--- src/rtl/hold_timer_pkg.sv ---
// Shared types and helpers for the weighted hold timer.
// Default weights: sel[0]=88, sel[1]=80, sel[2]=56, sel[3]=32.
package hold_timer_pkg;

    typedef enum logic [1:0] {
        IDLE     = 2'd0,
        HOLD     = 2'd1,
        WAIT_REL = 2'd2
    } ht_state_t;

    localparam int unsigned DEF_NSEL = 4;
    localparam int unsigned DEF_CW   = 9;
    localparam logic [DEF_NSEL*DEF_CW-1:0] DEF_WEIGHTS = {9'd32, 9'd56, 9'd80, 9'd88};

    // Unsigned add saturated to cw bits (cw <= 32).
    function automatic logic [31:0] sat_add(input logic [31:0] a, input logic [31:0] b,
                                            input int unsigned cw);
        logic [32:0] s;
        logic [32:0] mx;
        s  = {1'b0, a} + {1'b0, b};
        mx = (33'd1 << cw) - 33'd1;
        return (s > mx) ? mx[31:0] : s[31:0];
    endfunction

endpackage

--- src/rtl/hold_weight_sum.sv ---
// Masked weighted sum of the selector inputs, saturated to CW bits.
// The accumulator is widened by clog2(NSEL) bits so it cannot wrap before the clamp.
module hold_weight_sum import hold_timer_pkg::*; #(
    parameter int unsigned          NSEL    = DEF_NSEL,
    parameter int unsigned          CW      = DEF_CW,
    parameter logic [NSEL*CW-1:0]   WEIGHTS = DEF_WEIGHTS
) (
    input  logic [NSEL-1:0] sel,
    output logic [CW-1:0]   sum
);

    localparam int unsigned SW = CW + $clog2(NSEL);

    logic [SW-1:0] acc;

    always_comb begin
        acc = '0;
        for (int i = 0; i < NSEL; i++) begin
            if (sel[i]) begin
                acc = acc + SW'(WEIGHTS[i*CW +: CW]);
            end
        end
        sum = (acc > SW'({CW{1'b1}})) ? {CW{1'b1}} : acc[CW-1:0];
    end

endmodule

--- src/rtl/hold_timer.sv ---
// Holds out high for the weighted sum of the selected inputs, counted in tick periods,
// then pulses done and waits for the write request to drop before re-arming.
module hold_timer import hold_timer_pkg::*; #(
    parameter int unsigned          NSEL    = DEF_NSEL,
    parameter int unsigned          CW      = DEF_CW,
    parameter logic [NSEL*CW-1:0]   WEIGHTS = DEF_WEIGHTS,
    parameter int unsigned          RETRIG  = 0
) (
    input  logic            sysclk,
    input  logic            rst,
    input  logic            tick,
    input  logic            write,
    input  logic [NSEL-1:0] sel,
    input  logic            abort,
    output logic            out,
    output logic            busy,
    output logic            done,
    output logic [CW-1:0]   remaining
);

    ht_state_t     state;
    logic          write_q;
    logic [CW-1:0] sum;
    logic [CW-1:0] ext_val;
    logic          extend;

    hold_weight_sum #(
        .NSEL    (NSEL),
        .CW      (CW),
        .WEIGHTS (WEIGHTS)
    ) u_sum (
        .sel (sel),
        .sum (sum)
    );

    // Extension folds this tick's decrement in: remaining + sum - 1 (remaining >= 1 in HOLD).
    assign ext_val = CW'(sat_add(32'(remaining) - 32'd1, 32'(sum), CW));
    assign extend  = (RETRIG != 0) && write && !write_q && (|sel) && (sum != '0);

    always_ff @(posedge sysclk) begin
        if (rst) begin
            state     <= IDLE;
            write_q   <= 1'b0;
            out       <= 1'b0;
            busy      <= 1'b0;
            done      <= 1'b0;
            remaining <= '0;
        end else begin
            done <= 1'b0;
            if (tick) begin
                write_q <= write;
            end
            if (state == HOLD && abort) begin
                out       <= 1'b0;
                busy      <= 1'b0;
                remaining <= '0;
                state     <= WAIT_REL;
            end else if (tick) begin
                unique case (state)
                    IDLE: begin
                        if (write && (|sel)) begin
                            if (sum != '0) begin
                                remaining <= sum;
                                out       <= 1'b1;
                                busy      <= 1'b1;
                                state     <= HOLD;
                            end else begin
                                done  <= 1'b1;
                                state <= WAIT_REL;
                            end
                        end
                    end
                    HOLD: begin
                        if (extend) begin
                            remaining <= ext_val;
                        end else if (remaining == CW'(1)) begin
                            out       <= 1'b0;
                            busy      <= 1'b0;
                            remaining <= '0;
                            done      <= 1'b1;
                            state     <= WAIT_REL;
                        end else begin
                            remaining <= remaining - CW'(1);
                        end
                    end
                    WAIT_REL: begin
                        if (!write) begin
                            state <= IDLE;
                        end
                    end
                    default: state <= IDLE;
                endcase
            end
        end
    end

endmodule
--- config.mk ---
export PLATFORM = ihp-sg13g2
export DESIGN_NAME = hold_timer
export DESIGN_NICKNAME = d
export VERILOG_FILES = /design/src/rtl/hold_timer_pkg.sv /design/src/rtl/hold_weight_sum.sv /design/src/rtl/hold_timer.sv
export SDC_FILE = /design/constraint.sdc
export NUM_CORES = 1
export LEC_CHECK = 0
export BUFFER_PORTS_ARGS = -buffer_cell sg13g2_buf_2
export CORE_AREA = 20 20 83 86
export CTS_CLUSTER_DIAMETER = 60
export DETAILED_ROUTE_END_ITERATION = 12
export DIE_AREA = 0 0 103 106
export PLACE_DENSITY = 0.74
export SLEW_MARGIN = 20
export SYNTH_ARGS = -nofsm -noshare
export SYNTH_HDL_FRONTEND = slang
export SYNTH_SLANG_ARGS = --single-unit
--- constraint.sdc ---
create_clock -name sysclk -period 2.3 [get_ports sysclk]
set_input_delay 0.345 -clock sysclk [delete_from_list [all_inputs] [get_ports sysclk]]
set_output_delay 0.345 -clock sysclk [all_outputs]
set_load 0.01 [all_outputs]
==> impl_results.md, run 1 <==
- Crit-path leading delay family: simple AND/OR/NAND/NOR gates
- Pwr Density: 293 nW/um^2
- Hold WC Path Type: in2reg
- GRT Util Overall: 4.48%
- Vias in the first global route: 905
- Routed len/inst: 21.9 um
- Die Ht: 106 um
- First-pass GRT wire length: 5.41 mm
- Setup CP Type: reg2reg
- P_leak: 0.121 uW
- HPWL after DPL: 2.69 mm
- Sequential cell area: 637 sq um
- Mapped Avg Cell Area: 14.5 sq um
- Post-synth top area cell: dfrbpq_1
- Fraction of layout cells with a size suffix above 1: 17.2%
- WL final: 3.30 mm
- Library cells used by synthesis: 32
- Worst-case clock buffer depth: 2
- Pin count of the biggest net entering global routing: 9
- Initial Util: 44.5%
- Cell mode on critical path: buf_1
- Via count: 887
- Boundary Pins: 21
- DRC viols: 0
- Power Total: 561 uW
- Yosys warns: 1
- Register area share after synthesis: 37.9%
- Clk Latency, worst-skew pair: 0.18 ns
- Synth cell count leaders: dfrbpq_1, nor2_1, o21ai_1
- CTS Root Cell: buf_2
- Global route overflow: 0
- Hold Vio Cnt, Final: 0
- Cells taking the most area after synthesis: dfrbpq_1, o21ai_1, nor2_1
- Skew final: 0.00970 ns
- Buf/Inv on CP: 2
- Net count, final: 161
- Max Freq: 706 MHz
- CP required: 2.36 ns
- CP max stage delay: 0.27 ns
- Final setup vio count: 0
- Worst setup EP type: register
- Initial DRC Count: 82
- Final worst slack: 0.884 ns
- Post_cts resized: 0
- Post-CTS Setup Inserts: 0
- Slew Limit Fails: 0
- Maximum fanout along the worst path: 6
- CTS tree: done
- CP cell instances: buf_1 > nand3b_1 > o21ai_1 > buf_1 > nor2b_2 > xnor2_1 > nor3_1
- Max-cap violations: 0
- Post-Syn Area: 1680 sq um
- CP arrival: 1.47 ns
- Layout area overhead: 14.1%
- Area of the multi-input gates: 896 sq um
- H-tree depth: 1
- Hold_buf cts: 0
- Dpl ws: 0.873 ns
- #FFs+latches synth: 13
- # diodes: 0
- Worst hold slack: 0.307 ns
- Well-Tap Cells: 0
- Final Wtd Congestion: 0.515
- Core Footprint: 3770 sq um
- Post-DRT Antenna Nets: 0
- Status: completed
- FILL cells: 235
- Number of cells produced by synthesis: 116
- Crit start category: register
- Period minus WS final: 1.42 ns
- Worst Tran Pin Value: 0.317 ns
- DRT Pass-1 Iters: 4
- Share of the synthesized area in the top cell type: 37.9%
- Reg clk slew, reported paths: 0.08 ns
- Sum Neg Setup Slack: 0 ns
- Num CTS Buffers: 3
- Unrepaired setup endpoints after global routing: false
- Fin crit share: 61.6%
- Worst IR drop on VDD: 0.00101 V
- Synth Flop Type: dfrbpq_1
- Vias per cell: 5.87
- IO buf count: 20
- Die width: 103 um
- Slowest cell on crit path: nand3b_1
- Clock sink total: 13
- Initial antenna violation count: 0
- Die area: 10900 sq um
- Core Rows: 16
- Pins over their fanout limit: 0
- Slew HR: 87.3%
## sequential cells by signal, summed over array words and instances, names as in the netlist
signal	cells
done	1
busy	1
remaining	9
state	2
## path summary, 6_finish.rpt
path	depth (start not counted)	start	slack (ns)	to
max	7	state[0]	0.88	remaining[1]
min	2	rst	0.31	state[1]
max reg2reg	7	state[0]	0.88	remaining[1]
min reg2reg	2	remaining[5]	0.33	remaining[5]
## area by class of cell
cell class	instances	share of cell area, %
inverters	6	1.70
repair buffers	26	11.7
clock inverters	1	0.284
clock buffers	3	1.42
flip-flops and latches	13	33.2
tie cells	13	4.92
multi-input cells	89	46.7
## metrics by stage
step / cells / util (%) / area, sq um
final: 151 / 50.8 / 1920
after global routing: 151 / 50.8 / 1920
after CTS: 151 / 50.8 / 1920
after detailed placement: 147 / 50.0 / 1890
after global placement: 147 / 50.0 / 1890
after floorplan: 128 / - / 1770
## logic make-up after synthesis
kind of cell           count (synthesis)  share of synthesized area (%)
AND/OR/NAND/NOR                       55                           30.1
AO/OA/AOI/OAI                         26                           15.5
flip-flops                            13                           37.9
buffers and inverters                 13                           8.32
XOR/XNOR                               5                           4.32
multiplexers                           3                           3.35
other                                  1                          0.432
## routing by layer
layer   part of all wire [%]  global-route usage [%]  vias to the layer above  wire, um
Metal1                     -                       -                      475         -
Metal2                    54                    12.7                      383      1780
Metal3                    41                    6.22                       29      1360
Metal4                   4.7                       0                        0       154
Metal5                     0                       0                        -         0
## placed cells by master (no fill, tap or decap), drive strengths merged
cell type,instances
buf,29
nor2,13
dfrbpq,13
tiehi,13
o21ai,12
a21oi,8
inv,7
nor2b,7
nor3,6
nand3,6
nand2,4
nand2b,4
nand4,4
xnor2,4
nand3b,3
a22oi,3
mux2,3
nor4,2
and2,2
a221oi,2
a21o,1
or4,1
and3,1
or3,1
xor2,1
or2,1
## power by group
part           switching [uW]  total, uW  internal (uW)
registers                16.2        347            331
logic                    75.8        138           62.0
clock network            48.6       76.3           27.6
No activity file was read; power rests on OpenSTA's default activity.
==> run 2: changes to the inputs <==
==> constraint.sdc (replaced) <==
create_clock -name sysclk -period 1.48 [get_ports sysclk]
set_input_delay 0.222 -clock sysclk [delete_from_list [all_inputs] [get_ports sysclk]]
set_output_delay 0.222 -clock sysclk [all_outputs]
set_load 0.01 [all_outputs]
==> impl_results.md, run 2 (synthesis gave the netlist of run 1 again) <==
- Status: completed (unchanged)
- Vias per cell: 5.91 (was 5.87)
- Initial Util: 44.5% (unchanged)
- Regs by FF count: remaining: 9 flops, state: 2 flops (unchanged)
- P_leak: 0.120 uW (was 0.121 uW)
- Initial DRC Count: 102 (was 82)
- # diodes: 0 (unchanged)
- Reg clk slew, reported paths: 0.07 ns (was 0.08 ns)
- H-tree depth: 1 (unchanged)
- GRT busiest layer: Metal2 (unchanged)
- Hold Vio Cnt, Final: 0 (unchanged)
- Worst Tran Pin Value: 0.333 ns (was 0.317 ns)
- Core Rows: 16 (unchanged)
- Global route overflow: 0 (unchanged)
- Clock power frac: 13.0% (was 13.6%)
- Core Footprint: 3770 sq um (unchanged)
- CTS Root Cell: buf_2 (unchanged)
- Worst hold slack: 0.182 ns (was 0.307 ns)
- Net Sw Power: 213 uW (was 141 uW)
- Commonest non-fill, non-tap cells in the layout: buf_2, nor2_1, dfrbpq_1, tiehi, o21ai_1 (unchanged)
- Vias in the first global route: 910 (was 905)
- Hold WC Path Type: in2reg (unchanged)
- Cell mode on critical path: nor2_1 (was buf_1)
- Die Ht: 106 um (unchanged)
- Routed len/inst: 22.0 um (was 21.9 um)
- Final setup vio count: 0 (unchanged)
- R2R Setup Slk: 0.30 ns (was 0.88 ns)
- HPWL after DPL: 2.73 mm (was 2.69 mm)
- Net count, final: 162 (was 161)
- Via count: 899 (was 887)
- Unrepaired setup endpoints after global routing: false (unchanged)
- Metal4 usage: 0.322% (was 0%)
- GR Layer Usage Metal2: 12.5% (was 12.7%)
- First-pass GRT wire length: 5.59 mm (was 5.41 mm)
- Max-cap violations: 0 (unchanged)
- Crit-path leading delay family: simple AND/OR/NAND/NOR gates (unchanged)
- Post_cts resized: 0 (unchanged)
- Comb pwr share: 25.0% (was 24.6%)
- Post-DRT Antenna Nets: 0 (unchanged)
- Worst IR drop on VDD: 0.00195 V (was 0.00101 V)
- CP arrival: 1.23 ns (was 1.47 ns)
- Reg power frac: 62.1% (was 61.8%)
- CP max stage delay: 0.29 ns (was 0.27 ns)
- Fraction of layout cells with a size suffix above 1: 17.1% (was 17.2%)
- Max Freq: 847 MHz (was 706 MHz)
- Boundary Pins: 21 (unchanged)
- Slew HR: 86.7% (was 87.3%)
- Slew Limit Fails: 0 (unchanged)
- GRT Util Overall: 4.56% (was 4.48%)
- Period minus WS final: 1.18 ns (was 1.42 ns)
- Well-Tap Cells: 0 (unchanged)
- Worst setup EP type: register (unchanged)
- Metal3 Use GR: 6.42% (was 6.22%)
- CP cell instances: nor4_1 > nand4_1 > nor2_1 > a221oi_1 > nor2_1 (was buf_1 > nand3b_1 > o21ai_1 > buf_1 > nor2b_2 > xnor2_1 > nor3_1)
- Crit start category: register (unchanged)
- Maximum fanout along the worst path: 6 (unchanged)
- CP required: 1.53 ns (was 2.36 ns)
- Final Wtd Congestion: 0.515 (about the same)
- Die width: 103 um (unchanged)
- Pin count of the biggest net entering global routing: 9 (unchanged)
- Pwr Density: 451 nW/um^2 (was 293 nW/um^2)
- Num CTS Buffers: 3 (unchanged)
- Slowest cell on crit path: nor4_1 (was nand3b_1)
- DRC viols: 0 (unchanged)
- Post-CTS Setup Inserts: 0 (unchanged)
- Net Sw Frac: 24.6% (was 25.1%)
- Sum Neg Setup Slack: 0 ns (unchanged)
- IO buf count: 20 (unchanged)
- Int Power: 655 uW (was 420 uW)
- Initial antenna violation count: 0 (unchanged)
- Die area: 10900 sq um (unchanged)
- Skew final: 0.000226 ns (was 0.00970 ns)
- Layout area overhead: 14.6% (was 14.1%)
- Clock sink total: 13 (unchanged)
- FILL cells: 237 (was 235)
- Pins over their fanout limit: 0 (unchanged)
- DRT Pass-1 Iters: 4 (unchanged)
- Commonest non-fill, non-tap cell in the layout: buf_2 (unchanged)
- Fin crit share: 79.7% (was 61.6%)
- Clk Latency, worst-skew pair: 0.17 ns (was 0.18 ns)
- Buf/Inv on CP: 0 (was 2)
- CTS tree: done (unchanged)
- Hold_buf cts: 0 (unchanged)
- Setup CP Type: reg2reg (unchanged)
- Largest Register: remaining (unchanged)
- WL final: 3.34 mm (was 3.30 mm)
- Worst-case clock buffer depth: 2 (unchanged)
- Max reg flops: 9 (unchanged)
==> run 2: cell count changes in the layout (fill, tap and decap cells not counted) <==
cell,change
buf_1,+1
==> run 2: final cells by class <==
| class | count | area, sq um | area share (%) |
|---|---|---|---|
| repair buffers | 27 | 232 | 12.1 |
| flip-flops and latches | 13 | 637 | 33.1 |
| multi-input cells | 89 | 896 | 46.6 |
| clock inverters | 1 | 5.44 | 0.283 |
| clock buffers | 3 | 27.2 | 1.41 |
| inverters | 6 | 32.7 | 1.70 |
| tie cells | 13 | 94.3 | 4.90 |
==> run 2: worst paths after layout <==
kind | start | to | depth (start not counted)
min | rst | state[1] | 2
min reg2reg | remaining[7] | remaining[7] | 2
max | remaining[3] | state[1] | 5
max reg2reg | remaining[3] | state[1] | 5
==> run 2: per-stage QoR <==
stage / utilization (%) / power (uW) / instance area, sq um / setup slack (ns) / cells
6_report: 51.0 / 868 / 1930 / 0.300 / 152
5_1_grt: 51.0 / 917 / 1930 / 0.0825 / 152
4_1_cts: 51.0 / 873 / 1930 / 0.294 / 152
3_5_place_dp: 50.1 / 763 / 1890 / 0.307 / 148
3_3_place_gp: 50.1 / 755 / 1890 / 0.347 / 148
2_1_floorplan: - / 708 / 1770 / 0.478 / 128
==> run 2: power groups by stage <==
stage / Sequential, uW / Combinational, uW / Clock, uW
finish: 539 / 217 / 113
global route: 541 / 243 / 133
CTS: 538 / 217 / 118
detailed placement: 549 / 214 / 0
global placement: 547 / 207 / 0
floorplan: 548 / 160 / 0
==> run 2: metal layers <==
layer   up-vias  wire [um]
Metal5        -          0
Metal2      405       1840
Metal1      473          -
Metal4        0        129
Metal3       21       1360
==> run 3: changes to the inputs <==
--- a/config.mk
+++ b/config.mk
@@ -10,7 +10,7 @@
 export CTS_CLUSTER_DIAMETER = 60
 export DETAILED_ROUTE_END_ITERATION = 12
 export DIE_AREA = 0 0 103 106
-export PLACE_DENSITY = 0.74
+export PLACE_DENSITY = 0.77
 export SLEW_MARGIN = 20
 export SYNTH_ARGS = -nofsm -noshare
 export SYNTH_HDL_FRONTEND = slang
==> constraint.sdc (replaced) <==
create_clock -name sysclk -period 1 [get_ports sysclk]
set_input_delay 0.15 -clock sysclk [delete_from_list [all_inputs] [get_ports sysclk]]
set_output_delay 0.15 -clock sysclk [all_outputs]
set_load 0.01 [all_outputs]
==> impl_results.md, run 3 (synthesis gave the netlist of run 1 again) <==
- Status: completed (unchanged)
- WL final: 3.81 mm (was 3.34 mm)
- Die width: 103 um (unchanged)
- Max-cap violations: 0 (unchanged)
- Pins over their fanout limit: 0 (unchanged)
- Vias in the first global route: 997 (was 910)
- CP max stage delay: 0.21 ns (was 0.29 ns)
- Hold WC Path Type: in2reg (unchanged)
- Hold_buf cts: 0 (unchanged)
- Worst Tran Pin Value: 0.172 ns (was 0.333 ns)
- # diodes: 0 (unchanged)
- Post-DRT Antenna Nets: 0 (unchanged)
- DRC viols: 0 (unchanged)
- Slew HR: 93.1% (was 86.7%)
- Commonest non-fill, non-tap cell in the layout: buf_2 (unchanged)
- Final setup vio count: 0 (unchanged)
- FILL cells: 213 (was 237)
- P_leak: 0.110 uW (was 0.120 uW)
- Max Freq: 1030 MHz (was 847 MHz)
- Commonest non-fill, non-tap cells in the layout: buf_2, buf_1, tiehi, o21ai_1, nor2_1 (was buf_2, nor2_1, dfrbpq_1, tiehi, o21ai_1)
- CP arrival: 1.03 ns (was 1.23 ns)
- H-tree depth: 1 (unchanged)
- Sum Neg Setup Slack: 0 ns (unchanged)
- Crit start category: register (unchanged)
- Clk Latency, worst-skew pair: 0.17 ns (about the same)
- Worst setup EP type: register (unchanged)
- Well-Tap Cells: 0 (unchanged)
- Clock sink total: 13 (unchanged)
- First-pass GRT wire length: 6.08 mm (was 5.59 mm)
- Initial antenna violation count: 0 (unchanged)
- Die area: 10900 sq um (unchanged)
- Worst IR drop on VDD: 0.00263 V (was 0.00195 V)
- Num CTS Buffers: 3 (unchanged)
- Pwr Density: 628 nW/um^2 (was 451 nW/um^2)
- Hold Vio Cnt, Final: 0 (unchanged)
- Core Rows: 16 (unchanged)
- CTS tree: done (unchanged)
- Regs by FF count: remaining: 9 flops, state: 2 flops (unchanged)
- Reg clk slew, reported paths: 0.07 ns (about the same)
- Vias per cell: 5.75 (was 5.91)
- Unrepaired setup endpoints after global routing: true (was false)
- Area after DPL: 2030 sq um (was 1890 sq um)
- Layout area overhead: 30.2% (was 14.6%)
- Post-layout instance area: 2190 sq um (was 1930 sq um)
- Buf/Inv on CP: 2 (was 0)
- Setup CP Type: reg2reg (unchanged)
- Crit-path leading delay family: simple AND/OR/NAND/NOR gates (unchanged)
- Routed len/inst: 21.5 um (was 22.0 um)
- R2R Setup Slk: 0.03 ns (was 0.30 ns)
- Largest Register: remaining (unchanged)
- Die Ht: 106 um (unchanged)
- Slew Limit Fails: 0 (unchanged)
- Boundary Pins: 21 (unchanged)
- CP cell instances: buf_1 > nor2_1 > nand4_1 > buf_1 > a221oi_1 > nor2_1 (was nor4_1 > nand4_1 > nor2_1 > a221oi_1 > nor2_1)
- Worst-case clock buffer depth: 2 (unchanged)
- Fraction of layout cells with a size suffix above 1: 28.2% (was 17.1%)
- Fin crit share: 96.9% (was 79.7%)
- Final Util: 58.0% (was 51.0%)
- Initial DRC Count: 98 (was 102)
- Pin count of the biggest net entering global routing: 9 (unchanged)
- Net count, final: 187 (was 162)
- GRT Util Overall: 5.10% (was 4.56%)
- CTS Root Cell: buf_2 (unchanged)
- Via count: 1018 (was 899)
- Final Wtd Congestion: 0.507 (was 0.515)
- Max reg flops: 9 (unchanged)
- Period minus WS final: 0.969 ns (was 1.18 ns)
- Global route overflow: 0 (unchanged)
- Initial Util: 44.5% (unchanged)
- IO buf count: 20 (unchanged)
- Maximum fanout along the worst path: 4 (was 6)
- Skew final: 0.00176 ns (was 0.000226 ns)
- DRT Pass-1 Iters: 4 (unchanged)
- Core Footprint: 3770 sq um (unchanged)
- CP required: 1.06 ns (was 1.53 ns)
- Slowest cell on crit path: dfrbpq_2 (was nor4_1)
- HPWL after DPL: 2.97 mm (was 2.73 mm)
-- run 3: per-stage QoR --
stage	worst slack (ns)	total power [uW]	std cells	hold WS, ns
4_1_cts	0.00831	1340	172	0.0970
2_1_floorplan	0.0208	1050	128	0.206
6_report	0.0312	1370	177	0.105
3_3_place_gp	-0.0270	1150	166	0.288
5_1_grt	-0.0498	1440	177	0.101
3_5_place_dp	-0.0673	1170	166	0.294
-- run 3: timing repair --
item | CTS | global route
pin swaps | 1 | 5
endpoints found under the hold margin | 0 | 0
setup endpoints to repair | 5 | 11
setup buffers | 2 | 5
resized for setup | 2 | 16
-- run 3: final timing paths --
check | from | to | cells past startpoint
worst max register to register | remaining[1] | state[0] | 6
worst max-delay path | remaining[1] | state[0] | 6
worst min register to register | remaining[7] | remaining[7] | 2
worst min-delay path | rst | state[1] | 2
-- run 3: layer usage --
metal   routed length, um  track usage, %
Metal3               1450            6.62
Metal5                  3               0
Metal2               2110            14.4
Metal4                232           0.644
-- run 3: worst register-to-register path, stage by stage (launching register included) --
cell and delay (ns):
dfrbpq_2 0.21, buf_1 0.10, nor2_1 0.09, nand4_1 0.12
buf_1 0.13, a221oi_1 0.15, nor2_1 0.06
-- run 3: area by class of cell --
class	instances	area [sq um]	share of cell area, %
Timing Repair Buffer	52	432	19.7
Sequential cell	13	646	29.5
Multi-Input combinational cell	89	951	43.4
Clock inverter	1	5.44	0.249
Inverter	6	32.7	1.49
Tie cell	13	94.3	4.31
Clock buffer	3	27.2	1.24
-- run 3: report_power, final --
group | total (uW) | internal [uW] | switching [uW]
clock network | 168 | 63.3 | 105
registers | 792 | 766 | 26.2
logic | 414 | 193 | 220
